[config.mk]
export PLATFORM = asap7
export DESIGN_NAME = ctrl_step_scheduler
export DESIGN_NICKNAME = d
export VERILOG_FILES = /design/src/rtl/ctrl_step_scheduler.sv
export SDC_FILE = /design/constraint.sdc
export NUM_CORES = 1
export LEC_CHECK = 0
export ABC_AREA = 1
export BUFFER_PORTS_ARGS = -buffer_cell BUFx3_ASAP7_75t_R
export CAP_MARGIN = 25
export CORE_AREA = 1 1 21.2 21.4
export CORNER = TC
export CTS_CLUSTER_SIZE = 8
export DETAILED_ROUTE_END_ITERATION = 10
export DIE_AREA = 0 0 22.2 22.4
export HOLD_SLACK_MARGIN = 5.0
export SLEW_MARGIN = 20
export SYNTH_ARGS = -nofsm -noshare
export SYNTH_HDL_FRONTEND = slang
export SYNTH_SLANG_ARGS = --single-unit
[constraint.sdc]
# times in ps, capacitances in fF
create_clock -name sclk -period 510 [get_ports sclk]
set_input_delay 0 -clock sclk [delete_from_list [all_inputs] [get_ports sclk]]
set_output_delay 0 -clock sclk [all_outputs]
set_load 1 [all_outputs]
[src/rtl/ctrl_step_scheduler.sv]
// Step scheduler: walks a one-hot step across the bits set in a command
// frame's ctrl mask, dwelling time_ctrl sclk cycles per step.
//
// Ports:
//   sclk, rst       clock, synchronous active-high reset
//   cfg_valid       1-cycle pulse: ctrl/time_ctrl hold a new committed frame
//   ctrl            step-enable mask
//   time_ctrl       dwell per step in sclk cycles (0 treated as 1)
//   hold            freeze dwell counter and step while running
//   led             one-hot current step, 0 when idle
//   cur_step        index of current step
//   step_tick       1-cycle pulse on each step change or restart
//   busy            1 while running
//   cfg_pending     a shadow frame is waiting for a step boundary
module ctrl_step_scheduler #(
    parameter int CTRL_W = 8,
    parameter int TIME_W = 32
) (
    input  logic              sclk,
    input  logic              rst,
    input  logic              cfg_valid,
    input  logic [CTRL_W-1:0] ctrl,
    input  logic [TIME_W-1:0] time_ctrl,
    input  logic              hold,
    output logic [CTRL_W-1:0] led,
    output logic [2:0]        cur_step,
    output logic              step_tick,
    output logic              busy,
    output logic              cfg_pending
);

    typedef enum logic {
        S_IDLE,
        S_RUN
    } state_t;

    state_t            r_state, w_state_nxt;
    logic [CTRL_W-1:0] r_pend_mask, w_pend_mask_nxt;
    logic [TIME_W-1:0] r_pend_per, w_pend_per_nxt;
    logic [CTRL_W-1:0] r_act_mask, w_act_mask_nxt;
    logic [TIME_W-1:0] r_act_per, w_act_per_nxt;
    logic [TIME_W-1:0] r_cnt, w_cnt_nxt;
    logic [2:0]        r_cur, w_cur_nxt;
    logic              r_tick, w_tick_nxt;
    logic              r_busy, w_busy_nxt;
    logic              r_pending, w_pending_nxt;
    logic [CTRL_W-1:0] r_led, w_led_nxt;

    logic       w_boundary;
    logic [2:0] w_low;
    logic [2:0] w_next;
    logic [2:0] w_idx;

    // Lowest set bit of the shadow mask (start step of a new frame).
    always_comb begin
        w_low = 3'd0;
        for (int i = CTRL_W - 1; i >= 0; i--) begin
            if (r_pend_mask[i]) w_low = 3'(i);
        end
    end

    // Next set bit after the current step, circular. Searching from the
    // farthest offset down lets the nearest hit win. A single-bit mask
    // finds nothing and keeps the current step.
    always_comb begin
        w_next = r_cur;
        w_idx  = r_cur;
        for (int i = CTRL_W - 1; i >= 1; i--) begin
            w_idx = r_cur + 3'(i);
            if (r_act_mask[w_idx]) w_next = w_idx;
        end
    end

    assign w_boundary = (r_cnt == r_act_per - TIME_W'(1));

    always_comb begin
        w_state_nxt     = r_state;
        w_pend_mask_nxt = r_pend_mask;
        w_pend_per_nxt  = r_pend_per;
        w_act_mask_nxt  = r_act_mask;
        w_act_per_nxt   = r_act_per;
        w_cnt_nxt       = r_cnt;
        w_cur_nxt       = r_cur;
        w_tick_nxt      = 1'b0;
        w_busy_nxt      = r_busy;
        w_pending_nxt   = r_pending;

        if (cfg_valid) begin
            w_pend_mask_nxt = ctrl;
            w_pend_per_nxt  = (time_ctrl == '0) ? TIME_W'(1) : time_ctrl;
            w_pending_nxt   = 1'b1;
        end

        case (r_state)
            S_IDLE: begin
                if (r_pending) begin
                    w_state_nxt    = S_RUN;
                    w_act_mask_nxt = r_pend_mask;
                    w_act_per_nxt  = r_pend_per;
                    w_cnt_nxt      = '0;
                    // A frame arriving on the apply edge stays pending.
                    if (!cfg_valid) w_pending_nxt = 1'b0;
                end
            end
            S_RUN: begin
                if (hold) begin
                    w_cnt_nxt = r_cnt;
                end else if (!w_boundary) begin
                    w_cnt_nxt = r_cnt + TIME_W'(1);
                end else if (r_pending) begin
                    w_act_mask_nxt = r_pend_mask;
                    w_act_per_nxt  = r_pend_per;
                    w_cnt_nxt      = '0;
                    if (!cfg_valid) w_pending_nxt = 1'b0;
                end else begin
                    w_cnt_nxt  = '0;
                    w_cur_nxt  = w_next;
                    w_tick_nxt = 1'b1;
                end
            end
            default: w_state_nxt = S_IDLE;
        endcase

        // Shared tail of a frame apply: start or go idle on a zero mask.
        if (r_pending && (r_state == S_IDLE ||
                          (!hold && w_boundary))) begin
            if (r_pend_mask != '0) begin
                w_state_nxt = S_RUN;
                w_cur_nxt   = w_low;
                w_tick_nxt  = 1'b1;
                w_busy_nxt  = 1'b1;
            end else begin
                w_state_nxt = S_IDLE;
                w_cur_nxt   = 3'd0;
                w_tick_nxt  = 1'b0;
                w_busy_nxt  = 1'b0;
            end
        end

        w_led_nxt = w_busy_nxt ? (CTRL_W'(1) << w_cur_nxt) : '0;
    end

    always_ff @(posedge sclk) begin
        if (rst) begin
            r_state <= S_IDLE;
        end else begin
            r_state <= w_state_nxt;
        end
    end

    always_ff @(posedge sclk) begin
        if (rst) begin
            r_pend_mask <= '0;
            r_pend_per  <= '0;
            r_act_mask  <= '0;
            r_act_per   <= '0;
            r_cnt       <= '0;
            r_cur       <= '0;
            r_tick      <= 1'b0;
            r_busy      <= 1'b0;
            r_pending   <= 1'b0;
            r_led       <= '0;
        end else begin
            r_pend_mask <= w_pend_mask_nxt;
            r_pend_per  <= w_pend_per_nxt;
            r_act_mask  <= w_act_mask_nxt;
            r_act_per   <= w_act_per_nxt;
            r_cnt       <= w_cnt_nxt;
            r_cur       <= w_cur_nxt;
            r_tick      <= w_tick_nxt;
            r_busy      <= w_busy_nxt;
            r_pending   <= w_pending_nxt;
            r_led       <= w_led_nxt;
        end
    end

    assign led         = r_led;
    assign cur_step    = r_cur;
    assign step_tick   = r_tick;
    assign busy        = r_busy;
    assign cfg_pending = r_pending;

endmodule

# Word level (Yosys, flattened, before mapping)
# Index checks and enable logic that the tools add are counted.
# totals
register_bits	127
latchBits	0
ramBits	0
romBits	0
inputBits	44
out_inout_bits	14
word_cells	107
mem_count	0
# op_classes
add_sub_neg	9
multipliers	0
div	0
magnitude_cmp	7
n_eq_ne	4
shifts	1
muxes	64
n_bitwise	2
n_reduce_logical	9
# op_table
operator	count
32-bit 2-to-1 mux	7
32-bit one-hot mux with 2 select lines	2
3-bit 2-to-1 mux	21
32-bit by 1-bit adder with 32-bit output (second input constant)	1
32-bit == test	1
32-bit logical NOT	1
32-bit by 1-bit subtractor with 32-bit output (second input constant)	1
3-bit by 4-bit less-than comparator with 1-bit output (second input constant)	7
8-bit 2-to-1 mux	3
1-bit 2-to-1 mux	22
1-bit binary-select mux with 3-bit select	7
8-bit one-hot mux with 2 select lines	1
3-bit adder (second input constant)	4
8-bit nonzero test	1
1-bit by 3-bit left shift with 8-bit output (first input constant)	1
3-bit by 2-bit adder with 3-bit output (second input constant)	2
2-bit != test (second input constant)	2
2-bit AND reduction	2
3-bit by 1-bit adder with 3-bit output (second input constant)	1
1-bit logical AND	2
2-bit by 1-bit != test with 1-bit output (second input constant)	1
1-bit NOT	2
1-bit one-hot mux with 2 select lines	1
2-bit OR reduction	1
2 further kinds	2

# Logic depth before layout (Yosys ltp)
# Gate-level depths: netlist of the first run.
# logic_depth
depth_word	16
mapped_depth	19
mapped_depth_nobuf	19

# Worst setup path before layout of the first run
# No wires, ideal clock.
# synth_path
path_kind	register to register
from	register r_act_per[0]
to	register r_act_per[16]
setup_ps	18.7
arrival_time_ps	462.2
setup_slack_ps	29.1
path_stages_with_launch	17
period_less_slack_ps	480.9
path_cell_list	DFFHQNx1 NAND2x2 NOR2x1 NAND2x1 NOR2x1 NOR2x1 XOR2x2 NAND2x1 NOR2x1 NAND2x1 NOR2x1 NAND3x1 AOI21x1 NAND2x1 BUFx2 OA21x2 OA21x2
# synth_between
elab_chain_cells	4
# synth_lines
element	line	source
start, declared	41	logic [TIME_W-1:0] r_act_per, w_act_per_nxt;
start signal, assigned	167	r_act_per <= w_act_per_nxt;
32-bit by 1-bit subtractor with 32-bit output	74	assign w_boundary = (r_cnt == r_act_per - TIME_W'(1));
32-bit == test	74	
2-bit by 1-bit != test with 1-bit output (no line)	n/a	
2-bit AND reduction (no line)	n/a	
# No other way between the ends.
# A chain may end at the register's enable or synchronous reset.

# Final worst setup path of the first run
# layout_path
from	register r_act_per[1]
to	register r_act_per[16]
# The elaborated chain is that of the path after synthesis.

==> metrics.yaml, run 1 <==
route:
  firstDrtPassIters: 3
  final_antenna_net_count: 0
  drt-total-wl_mm: 2.76
  viasPerCell: 6.26
  wl_m2_mm: 1.16
  dr_wl_m3_mm: 1.39
  routedWlPerCell_um: 1.82
  m4_length_um: 146
  drt_iter0_markers: 119
  vias: 9487
  drc: 0
  maxUsedRoutingLayer: "M5"
cts:
  numCtsBuffers: 17
  clk_pin_slew_ps: 15
  clockBufferDepth: 2
  clock-root-buffer: "BUFx4"
  cts_num_sinks: 127
  clock_latency_ps: 88
  htreeDepth: 4
  tritoncts: "done"
place:
  placed_cell_area_um2: 139
  port_buffers: 57
  place_inst: 1282
  dp_hpwl_mm: 2.09
  routabilityCongestion: 0.571
finish:
  area_delta_synth_final_pct: 23.7
  drive_gt1_share_pct: 39.3
  stdcell_area_um2: 160
  multi_input_area_um2: 83.8
  regArea_um2: 37.1
  nFillCells: 1847
  fin_cells: 1515
  nets: 1396
  diodes: 0
die:
  core_um2: 408
  die_w_um: 22.2
  dieArea_um2: 497
  boundaryPins: 58
  initial_core_util_pct: 31.7
  die_y_um: 22.4
  std_cell_rows: 75
logic_synthesis:
  async_reset_ff_share_pct: 0
  yosysTopAreaCellShare_pct: 28.7
  synth.ff_latch_count: 127
  ys.warnings.count: 1
  synth_nets: 1122
  yosys.area.top_type: "DFFHQNx1"
  yosys-top-cells-area: "DFFHQNx1, NAND2x1, NOR2x1"
  synth.avg_cell_area_um2: 0.120
  syn_inst: 1078
  ys_types: 35
  netlist_area_um2: 129
  synth-main-ff-cell: "DFFHQNx1"
  synth_top_cells_by_count: "NAND2x1, NOR2x1, INVx1"
  synth.most_common_cell: "NAND2x1"
  ys_seq_area_share_pct: 28.7
critical_path:
  arrival_ps: 562
  critPathRequiredTime_ps: 582
  slowest_stage: "DFFHQNx2"
  crit_path_start: "r_act_per[1]$_SDFFE_PP0P_"
  crit_path_end_kind: "flip-flop"
  r2r_start: "r_act_per[1]$_SDFFE_PP0P_"
  critPathKind: "flip-flop to flip-flop"
  slowest_delay_ps: 76
  cp_common_cell: "NAND2x1"
  worstPathCellList: "NAND3x2, NOR2x2, BUFx6f, NAND3x2, NOR2x1, AND2x2, NAND2x1, NAND2x1, NAND2x1, NOR2x1, NAND3x1, AOI21x1, NAND2x1, BUFx6f, OA21x2, OA21x2"
  startpoint_type: "flip-flop"
  critPathMaxFanout: 40
timing:
  skew_ps: 7.22
  setup_viol: 0
  rsz0062_at_grt: "false"
  fmax_ghz: 2.04
  hold_viol: 0
  whs_ps: 9.72
  tightest_slew_ps: 228
  timing.final.crit_share_pct: 96.2
  tns_ps: 0
  relSlewSlack_pct: 28.9
  period_minus_slack_ps: 491
  final_max_slew_viol_count: 0
global_routing:
  grt_pass1_vias: 8918
  grt_max_degree: 57
  grt_use_total_pct: 7.01
  grt-ovfl-total: 0
  grt_pass1_wl_mm: 4.42
min_path:
  hold_path_class: "primary input to flip-flop"
  holdCritStartpoint: "rst"
power_and_ir_drop:
  powerDensity_mw_per_mm2: 6520
  ir_drop_mv: 2.39
  p_leak_nw: 138
outcome:
  outcome: "finished, final reports clean"
job:
  maxCapViolations: 0
==> repair_timing <==
item                                    CTS  global route
hold buffers                            183             0
endpoints found under the setup margin    0            35
setup buffers                             0            18
endpoints found under the hold margin    82             0
resized for setup                         0            16
==> cells in the final DEF, fill, tap and decap left out, types with 2 or more instances in the layout <==
cell type	count
AOI21x1	61
INVx2	5
NAND3x1	25
AOI221x1	2
NOR3x2	2
AND2x2	25
BUFx6f	4
AND4x1	4
BUFx4f	2
INVx3	6
NOR3x1	25
AO22x1	2
OR3x1	6
OR5x1	4
OAI21x1	32
OA21x2	61
BUFx3	104
BUFx10	18
NAND2x1	173
XNOR2x2	14
OA211x2	26
DFFHQNx2	5
XOR2x2	43
NAND2x2	15
OR4x1	9
NAND3x2	5
NOR2x1	137
INVx5	3
AND3x1	33
NOR2x2	10
AO21x1	51
AOI211x1	4
INVx1	136
DFFHQNx1	122
BUFx2	184
==> flip-flops by register name (all words and copies together) (netlist names) <==
| register | flops |
|---|---|
| r_act_per | 32 |
| step_tick | 1 |
| cur_step | 3 |
| r_cnt | 32 |
| r_pend_mask | 8 |
| r_act_mask | 8 |
| r_state | 1 |
| busy | 1 |
| r_pend_per | 32 |
| cfg_pending | 1 |
| led | 8 |
==> metrics by stage <==
step / util (%) / total power, mW / setup WS, ps
floorplan: - / 0.655 / 29.1
global placement: 34.0 / 0.707 / 17.2
detailed placement: 34.0 / 0.708 / 15.0
CTS: 38.5 / 1.03 / 14.7
global route: 39.2 / 1.08 / 0.0946
finish: 39.2 / 1.04 / 19.3
==> critical path, delay by kind of cell, from the launching register on <==
kind | cells | cell delay [ps]
buf+inv | 2 | 62
flops | 1 | 76
simple gates | 11 | 249
compound gates | 3 | 69
==> metal layers <==
| metal | track usage [%] | vias to the layer above |
|---|---|---|
| M2 | 16.1 | 5121 |
| M1 | - | 4019 |
| M7 | 0 | - |
| M4 | 1.82 | 52 |
| M5 | 1.69 | 0 |
| M3 | 14.4 | 295 |
| M6 | 0 | 0 |
==> cell type report <==
type | count | share of cell area [%]
Multi-Input combinational cell | 773 | 52.5
Sequential cell | 127 | 23.2
Timing Repair Buffer | 292 | 14.5
Inverter | 141 | 3.90
Tap cell | 150 | 2.74
Clock buffer | 21 | 2.43
Clock inverter | 11 | 0.739
==> final timing paths <==
kind / to / slack, ps / depth (start not counted)
max: r_act_per[16]$_SDFFE_PP0P_ / 19 / 16
min: r_cnt[31]$_SDFFE_PP0P_ / 10 / 7
max reg2reg: r_act_per[16]$_SDFFE_PP0P_ / 19 / 16
min reg2reg: r_act_per[8]$_SDFFE_PP0P_ / 50 / 1
==> power breakdown <==
part	switching, mW	total (mW)	internal [mW]
sequential	0.0162	0.333	0.317
combinational	0.235	0.410	0.175
clock	0.134	0.299	0.165
total	0.385	1.04	0.657
==> kinds of logic after synthesis <==
logic type,Yosys count,synth area share (%)
buf+inv,178,7.05
xor+xnor,58,7.21
flops,127,28.7
simple gates,474,36.8
compound gates,241,20.3
No activity file was read; power rests on OpenSTA's default activity.
==> run 2, diff against run 1 <==
- CTS_BUF_LIST: default -> BUFx16f_ASAP7_75t_R
- clock period: 510 -> 470 ps (I/O delays scaled with it)
==> run 2 against run 1 <==
  * The run now ends with negative setup slack unresolved
  * Final area increased by 4.4%
  * Clock-buffer cell count decreased by 3
  * Combinational power increased by 21%
  * First-iteration DRC count decreased by 28%
  * Die area unchanged
  * Via count increased by 1.3%
  * Critical path type unchanged
==> metrics.yaml, run 2 (same netlist as run 1, synthesis figures left out) <==
finish:
  layout_common_cells: "BUFx3, NAND2x1, INVx1, NOR2x1, BUFx2"
  area_delta_synth_final_pct: 29.2
  nFillCells: 1952
  nets: 1434
  diodes: 0
  drive_gt1_share_pct: 40.8
  fin_util_pct: 40.9
  top_regs: "r_act_per: 32 flops, r_cnt: 32 flops, r_pend_per: 32 flops"
  final_common_cell: "BUFx3"
die:
  die_w_um: 22.2
  die_y_um: 22.4
  std_cell_rows: 75
  initial_core_util_pct: 31.7
  core_um2: 408
  dieArea_um2: 497
  boundaryPins: 58
timing:
  period_minus_slack_ps: 471
  timing.final.crit_share_pct: 100
  relSlewSlack_pct: 42.6
  layout_setup_ws_ps: -0.575
  whs_ps: 5.86
  rsz0062_at_grt: "true"
  final_max_slew_viol_count: 0
  tightest_slew_ps: 184
  skew_ps: 11.6
  setup_viol: 1
  tns_ps: -0.575
  fmax_ghz: 2.13
  hold_viol: 0
critical_path:
  critPathMaxFanout: 22
  critPathRequiredTime_ps: 516
  startpoint_type: "flip-flop"
  reg2reg_setup_slack_ps: -0.6
  critPathKind: "flip-flop to flip-flop"
  crit_path_end_kind: "flip-flop"
  reg2reg_depth: 16
  arrival_ps: 516
outcome:
  outcome: "finished with violations"
  violations: "negative setup slack"
cts:
  cts_num_sinks: 127
  htreeDepth: 4
  clockBufferDepth: 2
  tritoncts: "done"
  clock_latency_ps: 65
  clk_pin_slew_ps: 11
  numCtsBuffers: 17
  clock-root-buffer: "BUFx16f"
power_and_ir_drop:
  p_leak_nw: 153
  ir_drop_mv: 3.82
  powerDensity_mw_per_mm2: 7660
global_routing:
  grt_max_degree: 54
  grt_use_total_pct: 7.07
  grt-ovfl-total: 0
  grt_pass1_vias: 9238
  grt_pass1_wl_mm: 4.48
place:
  dp_hpwl_mm: 2.23
  place_ws_ps: -12.5
  port_buffers: 57
  routabilityCongestion: 0.588
route:
  wl_m2_mm: 1.16
  routedWlPerCell_um: 1.79
  drt_iter0_markers: 86
  vias: 9614
  viasPerCell: 6.19
  dr_wl_m3_mm: 1.43
  firstDrtPassIters: 4
  m4_length_um: 143
  drt-total-wl_mm: 2.79
  drc: 0
  final_antenna_net_count: 0
min_path:
  hold-path-cell-count: 3
  hold_path_class: "primary input to flip-flop"
job:
  maxCapViolations: 0
run 2: critical path: stages (launching register included):
cell      delay (ps)
DFFHQNx2          73
NAND2x2           26
BUFx6f            21
NOR2x2            16
NAND3x2           28
BUFx3             27
NOR3x1            14
XOR2x2            44
NOR2x1            14
NAND2x1           15
NOR2x1            14
NAND3x1           21
AOI21x1           16
NAND2x2           29
BUFx6f            33
OA21x2            29
OA21x2            21
run 2: what timing repair did:
item / in CTS / in global routing
setup endpoints to repair: 64 / 66
gates resized for setup: 9 / 11
endpoints found under the hold margin: 57 / 0
pin swaps: 31 / 31
setup buffers: 16 / 5
cloned: 1 / 0
hold buffers: 134 / 0
run 2: cell type report:
class / count / area, µm² / area share [%]
repair buffers: 330 / 28.4 / 17.0
well taps: 150 / 4.37 / 2.62
flip-flops and latches: 127 / 37.1 / 22.2
clock buffers: 18 / 5.77 / 3.46
clock inverters: 14 / 0.802 / 0.481
inverters: 141 / 6.23 / 3.73
multi-input cells: 773 / 84.2 / 50.5
run 2: metrics by stage:
stage	std cells	power, mW	area [µm²]
3_3_place_gp	1365	0.822	147
5_1_grt	1553	1.32	167
3_5_place_dp	1365	0.824	147
6_report	1553	1.28	167
2_1_floorplan	1078	0.712	129
4_1_cts	1548	1.28	166
run 2: layer usage:
metal	share of wire [%]	global-route usage [%]
M7	0	0
M6	0	0
M5	1.9	1.61
M4	5.1	1.65
M3	51	14.8
M2	42	16.1
run 2: path summary, 6_finish.rpt:
path | endpoint | from
setup / recovery | r_act_per[26]$_SDFFE_PP0P_ | r_act_per[4]$_SDFFE_PP0P_
setup reg to reg | r_act_per[26]$_SDFFE_PP0P_ | r_act_per[4]$_SDFFE_PP0P_
hold reg to reg | r_act_per[19]$_SDFFE_PP0P_ | r_pend_per[19]$_SDFFE_PP0P_
hold / removal | cur_step[2]$_SDFF_PP0_ | rst
run 2: power breakdown:
| group | internal [mW] | total, mW | switching [mW] |
|---|---|---|---|
| combinational | 0.231 | 0.498 | 0.267 |
| clock | 0.268 | 0.416 | 0.149 |
| sequential | 0.346 | 0.363 | 0.0169 |
==> run 3, diff against run 2 <==
- CORE_AREA: 1 1 21.2 21.4 -> 1 1 20.4 20.6
- DIE_AREA: 0 0 22.2 22.4 -> 0 0 21.4 21.6
==> run 3 against run 2 <==
  * Cell count down 2.3%
  * Combinational power decreased by 3%
  * Critical path type unchanged
  * Final area is 1.1% lower
  * Power is 2.6% higher
  * The run now ends clean
  * Routed wire length decreased by 2.5%
  * Sequential power is essentially flat
==> metrics.yaml, run 3 (same netlist as run 1, synthesis figures left out) <==
outcome:
  outcome: "finished, final reports clean"
route:
  dr_wl_m3_mm: 1.38
  drc: 0
  drt_iter0_markers: 133
  vias: 9601
  final_antenna_net_count: 0
  firstDrtPassIters: 4
  routedWlPerCell_um: 1.79
  drt-total-wl_mm: 2.72
  viasPerCell: 6.32
  m4_length_um: 143
  wl_m2_mm: 1.15
  maxUsedRoutingLayer: "M5"
finish:
  fin_util_pct: 43.9
  top_regs: "r_act_per: 32 flops, r_cnt: 32 flops, r_pend_per: 32 flops"
  nets: 1405
  drive_gt1_share_pct: 40.1
  area_delta_synth_final_pct: 27.7
  diodes: 0
  final_common_cell: "NAND2x1"
  fin_cells: 1518
  stdcell_area_um2: 165
  layout_common_cells: "NAND2x1, BUFx3, INVx1, NOR2x1, BUFx2"
timing:
  fmax_ghz: 2.14
  rsz0062_at_grt: "true"
  tightest_slew_ps: 155
  timing.final.crit_share_pct: 99.3
  setup_viol: 0
  final_max_slew_viol_count: 0
  period_minus_slack_ps: 467
  relSlewSlack_pct: 51.4
  layout_setup_ws_ps: 3.18
  hold_viol: 0
  skew_ps: 7.76
cts:
  cts_num_sinks: 127
  clockBufferDepth: 2
  clock-root-buffer: "BUFx16f"
  tritoncts: "done"
  clk_pin_slew_ps: 12
  htreeDepth: 4
  clock_latency_ps: 63
  numCtsBuffers: 17
global_routing:
  grt_pass1_wl_mm: 4.34
  grt-ovfl-total: 0
  grt_use_total_pct: 7.37
  grt_max_degree: 57
  grt_pass1_vias: 9001
place:
  placed_cell_area_um2: 144
  dp_hpwl_mm: 2.13
  place_inst: 1326
  routabilityCongestion: 0.563
  port_buffers: 57
  place_ws_ps: -9.34
power_and_ir_drop:
  p_comb_share_pct: 36.9
  p_switching_uw: 454
  powerDensity_mw_per_mm2: 7940
  p_leak_nw: 150
  cell_internal_pwr_uw: 856
  ir_drop_mv: 4.02
  pwr-share-seq_pct: 27.7
  clockPowerShare_pct: 35.4
  swShare_pct: 34.7
critical_path:
  critPathMaxFanout: 17
  crit_path_end_kind: "flip-flop"
  critPathKind: "flip-flop to flip-flop"
  critPathRequiredTime_ps: 516
  arrival_ps: 513
  startpoint_type: "flip-flop"
die:
  die_w_um: 21.4
  dieArea_um2: 462
  boundaryPins: 58
  die_y_um: 21.6
  core_um2: 376
  std_cell_rows: 72
  initial_core_util_pct: 34.4
min_path:
  hold_path_class: "primary input to flip-flop"
job:
  maxCapViolations: 0
## run 3: cell count changes in the layout (fill, tap and decap cells not counted), sizes merged
cell     previous run  this run
INV               155       152
CKINVDC             0         2
BUF               348       320
## run 3: final timing paths
| path | startpoint | endpoint | slack, ps | cells past startpoint |
|---|---|---|---|---|
| max | r_act_per[6]$_SDFFE_PP0P_ | r_act_mask[2]$_SDFFE_PP0P_ | 3 | 17 |
| min | rst | cur_step[2]$_SDFF_PP0_ | 7 | 3 |
| max reg2reg | r_act_per[6]$_SDFFE_PP0P_ | r_act_mask[2]$_SDFFE_PP0P_ | 3 | 17 |
| min reg2reg | r_pend_per[8]$_SDFFE_PP0P_ | r_act_per[8]$_SDFFE_PP0P_ | 50 | 1 |
## run 3: per-layer routing
metal  global-route usage (%)  vias to the layer above
M1                          -                     4039
M2                       17.0                     5206
M3                       15.3                      307
M4                       1.76                       49
M5                       1.59                        0
M6                          0                        0
M7                          0                        -
## run 3: power by group through the flow
stage	Combinational (mW)	Clock, mW	Sequential (mW)
4_1_cts	0.459	0.467	0.363
3_5_place_dp	0.430	0	0.371
3_3_place_gp	0.429	0	0.371
5_1_grt	0.506	0.479	0.364
6_report	0.483	0.464	0.363
2_1_floorplan	0.341	0	0.371
## run 3: layout make-up
type                            instances  area [µm²]
Sequential cell                       127        37.1
Inverter                              141        6.25
Clock buffer                           19        6.09
Multi-Input combinational cell        773        84.2
Timing Repair Buffer                  301        25.6
Tap cell                              144        4.20
Fill cell                            1835         211
Clock inverter                         13        1.62
## run 3: timing repair
action	4_1_cts	5_1_grt
setup buffers	11	25
hold buffers	125	0
endpoints found under the hold margin	50	0
pin swaps	12	35
resized for setup	7	20
setup endpoints to repair	41	51
## run 3: metrics by stage
step / hold slack [ps] / TNS, ps / power [mW]
finish: 7.43 / 0 / 1.31
CTS: 5.58 / 0 / 1.29
global placement: 25.8 / -81.5 / 0.800
floorplan: 10.7 / -11.5 / 0.712
global route: 7.93 / -288 / 1.35
detailed placement: 25.9 / -158 / 0.800
## run 3: worst max-delay path, stage by stage (launching register included)
cell and delay [ps]:
DFFHQNx1 55, BUFx3 26, NAND2x2 16, NOR2x2 23
NAND2x2 21, BUFx3 22, XOR2x2 28, XOR2x2 31
NAND2x1 17, NOR3x1 19, INVx1 15, NOR2x1 17
NAND3x1 20, AOI21x1 16, NAND2x2 31, BUFx4f 38
OA21x2 29, OA21x2 22
